===== config.mk =====
export PLATFORM = asap7
export DESIGN_NAME = sine_dds_multi
export DESIGN_NICKNAME = d
export VERILOG_FILES = /design/src/rtl/sine_pkg.sv /design/src/rtl/sine_quarter_lut.sv /design/src/rtl/sine_dds_multi.sv
export SDC_FILE = /design/constraint.sdc
export NUM_CORES = 1
export LEC_CHECK = 0
export ABC_CLOCK_PERIOD_IN_PS = 500
export BUFFER_PORTS_ARGS = -buffer_cell BUFx3_ASAP7_75t_R
export CORE_MARGIN = 1
export CORE_UTILIZATION = 40
export CORNER = TC
export CTS_CLUSTER_SIZE = 8
export DETAILED_ROUTE_END_ITERATION = 6
export GPL_ROUTABILITY_DRIVEN = 0
export PLACE_DENSITY = 0.56
export SYNTH_ARGS = -nofsm -noshare
export SYNTH_HDL_FRONTEND = slang
export SYNTH_SLANG_ARGS = --single-unit

===== constraint.sdc =====
# times in ps, capacitances in fF
create_clock -name clk -period 500 [get_ports clk]
set_clock_uncertainty 15 [all_clocks]
set_input_delay 75 -clock clk [delete_from_list [all_inputs] [get_ports clk]]
set_output_delay 75 -clock clk [all_outputs]
set_load 2 [all_outputs]

===== src/rtl/sine_pkg.sv =====
// Shared constants for the multi-channel sine DDS: opcodes, channel modes,
// parser states and table sizing helpers.
package sine_pkg;

  localparam logic [3:0] OP_SET_MODE = 4'h1;
  localparam logic [3:0] OP_SET_FTW  = 4'h2;
  localparam logic [3:0] OP_SYNC     = 4'h3;

  localparam logic [1:0] MODE_OFF = 2'd0;
  localparam logic [1:0] MODE_EXT = 2'd1;
  localparam logic [1:0] MODE_INT = 2'd2;

  typedef enum logic [1:0] {S_IDLE, S_DATA, S_EXEC} pstate_e;

  localparam real PI = 3.14159265358979;

  function automatic int midscale(input int out_w);
    return 2 ** (out_w - 1);
  endfunction

  // Quarter wave includes both endpoints (0 and peak).
  function automatic int qtbl_entries(input int addr_w);
    return 2 ** (addr_w - 2) + 1;
  endfunction

  localparam int MIDSCALE = 128;
  localparam int QTBL_N   = 257;

endpackage


===== src/rtl/sine_quarter_lut.sv =====
// Quarter-wave sine table with quadrant folding; one registered sample out.
// Table contents are computed at elaboration from ADDR_W/OUT_W.
module sine_quarter_lut
  import sine_pkg::*;
#(
  parameter int ADDR_W = 10,
  parameter int OUT_W  = 8
) (
  input  logic              clk,
  input  logic              rst,
  input  logic [ADDR_W-1:0] addr_i,
  output logic [OUT_W-1:0]  sample_o
);

  localparam int QN  = qtbl_entries(ADDR_W) - 1;
  localparam int AMP = midscale(OUT_W) - 1;
  localparam int IW  = ADDR_W - 1;
  localparam logic [OUT_W-1:0] MIDV = OUT_W'(midscale(OUT_W));

  logic [OUT_W-2:0] tbl [0:QN];

  for (genvar k = 0; k <= QN; k++) begin : g_tbl
    localparam int M = $rtoi(real'(AMP) * $sin(PI * real'(k) / real'(2 * QN)) + 0.5);
    assign tbl[k] = (OUT_W-1)'(M);
  end

  logic [1:0]        quad;
  logic [ADDR_W-3:0] q;
  logic [IW-1:0]     idx;
  logic [OUT_W-2:0]  mag;
  logic [OUT_W-1:0]  samp_d, samp_q;

  always_comb begin
    quad = addr_i[ADDR_W-1 -: 2];
    q    = addr_i[ADDR_W-3:0];
    // Odd quadrants walk the quarter table backwards.
    idx  = quad[0] ? IW'(QN) - IW'(q) : IW'(q);
    mag  = tbl[idx];
    samp_d = quad[1] ? MIDV - OUT_W'(mag) : MIDV + OUT_W'(mag);
  end

  always_ff @(posedge clk) begin
    if (rst) samp_q <= MIDV;
    else     samp_q <= samp_d;
  end

  assign sample_o = samp_q;

endmodule


===== src/rtl/sine_dds_multi.sv =====
// UART-byte-controlled multi-channel sine DDS: frame parser, per-channel
// phase accumulators (internal FTW or external pulse stepping) and table lookup.
module sine_dds_multi
  import sine_pkg::*;
#(
  parameter int NUM_CH      = 2,
  parameter int ACC_W       = 24,
  parameter int FTW_W       = 16,
  parameter int ADDR_W      = 10,
  parameter int OUT_W       = 8,
  parameter int TIMEOUT_CYC = 100000
) (
  input  logic                    clk,
  input  logic                    rst,
  input  logic                    rx_valid,
  input  logic [7:0]              rx_byte,
  input  logic [NUM_CH-1:0]       ext_pulse,
  output logic [NUM_CH*OUT_W-1:0] sine_wave,
  output logic                    frame_ok,
  output logic                    frame_err
);

  localparam int NB = FTW_W / 8;
  localparam int CW = $clog2(NB + 1);
  localparam int TW = $clog2(TIMEOUT_CYC + 1);
  localparam logic [OUT_W-1:0] MIDV = OUT_W'(midscale(OUT_W));
  localparam logic [ACC_W-1:0] STEP = ACC_W'(1) << (ACC_W - ADDR_W);

  pstate_e          st_q, st_d;
  logic [3:0]       op_q, op_d, ch_q, ch_d;
  logic [CW-1:0]    cnt_q, cnt_d;
  logic [FTW_W-1:0] dat_q, dat_d;
  logic [TW-1:0]    tmo_q, tmo_d;
  logic             err_q, err_d;
  logic [NUM_CH-1:0] s1_q, s2_q, s3_q, rise;

  always_comb begin
    st_d  = st_q;
    op_d  = op_q;
    ch_d  = ch_q;
    cnt_d = cnt_q;
    dat_d = dat_q;
    tmo_d = tmo_q;
    err_d = 1'b0;
    case (st_q)
      S_IDLE: if (rx_valid) begin
        op_d  = rx_byte[7:4];
        ch_d  = rx_byte[3:0];
        tmo_d = '0;
        case (rx_byte[7:4])
          OP_SET_MODE: begin cnt_d = CW'(1);  st_d = S_DATA; end
          OP_SET_FTW:  begin cnt_d = CW'(NB); st_d = S_DATA; end
          OP_SYNC:     st_d = S_EXEC;
          default:     err_d = 1'b1;
        endcase
      end
      S_DATA: begin
        if (rx_valid) begin
          dat_d = (dat_q << 8) | FTW_W'(rx_byte);
          tmo_d = '0;
          cnt_d = cnt_q - 1'b1;
          if (cnt_q == CW'(1)) st_d = S_EXEC;
        end else if (tmo_q == TW'(TIMEOUT_CYC - 1)) begin
          err_d = 1'b1;
          st_d  = S_IDLE;
        end else begin
          tmo_d = tmo_q + 1'b1;
        end
      end
      default: st_d = S_IDLE;
    endcase
  end

  always_ff @(posedge clk) begin
    if (rst) begin
      st_q  <= S_IDLE;
      op_q  <= '0;
      ch_q  <= '0;
      cnt_q <= '0;
      dat_q <= '0;
      tmo_q <= '0;
      err_q <= 1'b0;
      s1_q  <= '0;
      s2_q  <= '0;
      s3_q  <= '0;
    end else begin
      st_q  <= st_d;
      op_q  <= op_d;
      ch_q  <= ch_d;
      cnt_q <= cnt_d;
      dat_q <= dat_d;
      tmo_q <= tmo_d;
      err_q <= err_d;
      s1_q  <= ext_pulse;
      s2_q  <= s1_q;
      s3_q  <= s2_q;
    end
  end

  assign rise = s2_q & ~s3_q;

  logic in_exec, ch_valid, mode_bad, exec_ok, do_sync, wr_mode, wr_ftw;

  // SYNC ignores the channel field; other ops need a real channel.
  assign in_exec   = (st_q == S_EXEC);
  assign ch_valid  = ({1'b0, ch_q} < 5'(NUM_CH));
  assign mode_bad  = (op_q == OP_SET_MODE) && (dat_q[1:0] == 2'd3);
  assign exec_ok   = in_exec && ((op_q == OP_SYNC) || (ch_valid && !mode_bad));
  assign do_sync   = in_exec && (op_q == OP_SYNC);
  assign wr_mode   = exec_ok && (op_q == OP_SET_MODE);
  assign wr_ftw    = exec_ok && (op_q == OP_SET_FTW);
  assign frame_ok  = exec_ok;
  assign frame_err = err_q | (in_exec & ~exec_ok);

  for (genvar c = 0; c < NUM_CH; c++) begin : g_ch
    logic [1:0]       mode_q;
    logic [FTW_W-1:0] ftw_q;
    logic [ACC_W-1:0] acc_q, acc_d;
    logic [OUT_W-1:0] lut_s, out_q;
    logic             sel;

    assign sel = (ch_q == 4'(c));

    always_comb begin
      acc_d = acc_q;
      if (do_sync) acc_d = '0;
      else begin
        case (mode_q)
          MODE_INT: acc_d = acc_q + ACC_W'(ftw_q);
          MODE_EXT: if (rise[c]) acc_d = acc_q + STEP;
          default:  acc_d = acc_q;
        endcase
      end
    end

    always_ff @(posedge clk) begin
      if (rst) begin
        mode_q <= MODE_OFF;
        ftw_q  <= '0;
        acc_q  <= '0;
        out_q  <= MIDV;
      end else begin
        if (wr_mode && sel) mode_q <= dat_q[1:0];
        if (wr_ftw && sel)  ftw_q  <= dat_q;
        acc_q <= acc_d;
        out_q <= (mode_q == MODE_OFF) ? MIDV : lut_s;
      end
    end

    sine_quarter_lut #(.ADDR_W(ADDR_W), .OUT_W(OUT_W)) u_lut (
      .clk      (clk),
      .rst      (rst),
      .addr_i   (acc_q[ACC_W-1 -: ADDR_W]),
      .sample_o (lut_s)
    );

    assign sine_wave[c*OUT_W +: OUT_W] = out_q;
  end

endmodule


==> results.md <==
- Resized cells post-CTS: 0
- Synthesized area: 216 um^2
- Count of different cell masters after synthesis: about 50
- Top Layer Used: M5
- Routed wl M3: 2430 um
- Post-layout minimum cycle time: 490 ps
- Clk slew on worst S/H paths: 14 ps
- Ys async rst share: 0%
- Outcome: completed
- DP HPWL: around 3500 um
- Fin Setup TNS: 0 ps
- Synth Register Bits: ~170
- Max VDD drop: 2460 uV
- Total power draw: 902 uW
- Gr ovfl total: 0
- Drt pass-1 iters: 4
- DR iter-0 viols: 386
- Core Box Area: 532 um^2
- Drt drc: 0
- Syn nets: around 1,800
- CP required: 557 ps
- Maxcap violations: 0
- TritonCTS Buffers: 17
- Tot GR Track Use: 8.92%
- Crit end category: flip-flop
- # diodes: 0
- Vias: 16,400
- Critical Path AT: ~550 ps
- Largest net degree at the start of global routing: 58
- Slew Limit Fails: 0
- Post-route cell area: 227 um^2
- IO Port Bufs: 30
- Bufs on Longest Clock Path: 2
- Setup WS pre-CTS: ~19 ps
- H-tree levels: 4
- Worst-Margin Slew: 246 ps
- Initial Utilization: a little over 40%
- Share of layout cells above drive strength 1: 40.7%
- Clock root buffer: BUFx8
- Via density per instance: 8.34
- Hold violation total from the final report: 0
- Setup Crit Path Kind: reg2reg
- Post-CTS setup repair buffer count: 0
- Mapped Avg Cell Area: about 0.12 um^2
- First-pass GRT wire length: 7470 um
- Clk sinks: 168
- RSZ-0062 raised after global routing: false
- Drt wl/cell: 2.44 um
- Warnings, synthesis: 1
- Post-Route WL: 4810 um
- Leakage: 262 nW
- Worst hold slack: roughly 9.0 ps
- Routed Antenna Nets: 0
- Pwr Density: 3970 nW/um^2
- Die ar.: 637 um^2
- M4 wire len: 404 um
- Placed inst area: 220 um^2
- FP Rows: 85
- Wire length on M2: 1910 um
- Endpoints failing setup: 0
- Commonest register cell after synthesis: DFFHQNx1
- CTS Hold Bufs: 2
- Max_slew headroom: about a quarter
- Syn Inst Count: 1,812
- Worst setup margin: 10.3 ps
- CP Launch Type: flip-flop
- Fin crit share: 97.9%
- Area grow syn2layout: 5.16%
- Io pins: 31
- Vias in the first global route: 14,500
- CP Max Fanout: 21
- Die Y: 25.2 um
- Die X: 25.2 um
- CTS tree: done
- Worst hold path type: in2reg
- Nets@finish: 1,804
- Worst-Skew Late Latency: 83 ps
- Fmax: 2040 MHz
- Seq/Total Area, Yosys: a little under a quarter
-- power by group --
group	total (mW)	switching [mW]	leakage [nW]	internal (mW)
registers	0.409	0.00395	37.2	0.405
clock network	0.458	0.182	11.0	0.275
logic	0.0347	0.0205	213	0.0140
-- final timing paths --
path / from / to / slack, ps / cells past startpoint
worst max register to register: g_ch[0].acc_q[15]$_SDFFE_PP0P_ / g_ch[0].u_lut.sample_o[7]$_SDFF_PP1_ / 10 / 11
worst min register to register: s1_q[1]$_SDFF_PP0_ / s2_q[1]$_SDFF_PP0_ / 27 / 1
worst min-delay path: rx_byte[0] / ch_q[0]$_SDFFE_PP0P_ / 9 / 2
worst max-delay path: g_ch[0].acc_q[15]$_SDFFE_PP0P_ / g_ch[0].u_lut.sample_o[7]$_SDFF_PP1_ / 10 / 11
-- area by class of cell --
cell class,instances,area (um^2)
Fill cell,2622,304
Multi-Input combinational cell,1386,150
Sequential cell,168,49.1
Timing Repair Buffer,119,11.9
Clock buffer,23,6.28
Tap cell,170,4.96
Inverter,96,4.26
Clock inverter,9,1.18
-- metal layers --
| metal | GRT usage [%] | vias up |
|---|---|---|
| M5 | 1.58 | 0 |
| M4 | 2.26 | 61 |
| M1 | - | 6437 |
| M3 | 18.3 | 855 |
| M6 | 0 | 0 |
| M7 | 0 | - |
| M2 | 21.1 | 9093 |
-- synthesized netlist by cell type, types with 30 or more instances --
library cell / number / area (um^2)
OR3x1: 89 / 7.79
XNOR2x2: 66 / 10.6
NOR2x1: 72 / 6.30
BUFx2: 122 / 8.89
AO221x1: 34 / 4.96
OR2x2: 55 / 4.81
DFFHQNx1: 168 / 49.0
INVx1: 93 / 4.07
OA211x2: 125 / 14.6
XOR2x2: 30 / 4.81
AO21x1: 161 / 14.1
OAI21x1: 58 / 6.77
NAND2x1: 137 / 12.0
AND3x1: 90 / 7.87
AOI21x1: 34 / 3.97
OA21x2: 102 / 10.4
AND2x2: 120 / 10.5
-- sequential cells by signal (all words and copies together) (netlist names) --
register             count
err_q                    1
st_q                     2
dat_q                   16
g_ch.mode_q              4
tmo_q                   17
g_ch.out_q              16
s3_q                     2
g_ch.ftw_q              32
g_ch.acc_q              48
s1_q                     2
ch_q                     4
g_ch.u_lut.sample_o     16
s2_q                     2
cnt_q                    2
op_q                     4
-- critical path: stages (launching register included) --
cell      delay [ps]
DFFHQNx2          99
BUFx3             50
NAND2x1           23
OR2x2             30
OAI21x1           15
AOI22x1           15
AND5x1            41
AO32x1            26
AO221x1           38
AOI221x1          57
AND3x1            33
OR3x2             34
-- stage by stage --
step	util [%]	std cells
after floorplan	-	1812
after global placement	41.3	1937
after detailed placement	41.3	1937
after CTS	42.7	1971
after global routing	42.7	1971
final	42.7	1971
-- placed cells by master (no fill, tap or decap), drive strengths merged, types with 55 or more instances in the layout --
master	n
NOR2	72
OR3	91
NAND2	138
AND2	121
OA211	125
DFFHQN	168
OA21	102
XNOR2	70
BUF	142
AND3	93
OR2	55
AO21	163
INV	104
OAI21	58
-- cells by family after synthesis --
logic type	Yosys count	share of synthesized area, %
flip-flops	168	22.7
XOR/XNOR	100	7.45
buffers and inverters	258	8.12
AND/OR/NAND/NOR	639	26.9
adder cells (fa/ha/maj)	26	1.68
AO/OA/AOI/OAI	621	33.2
(Power assumes the default switching activity.)
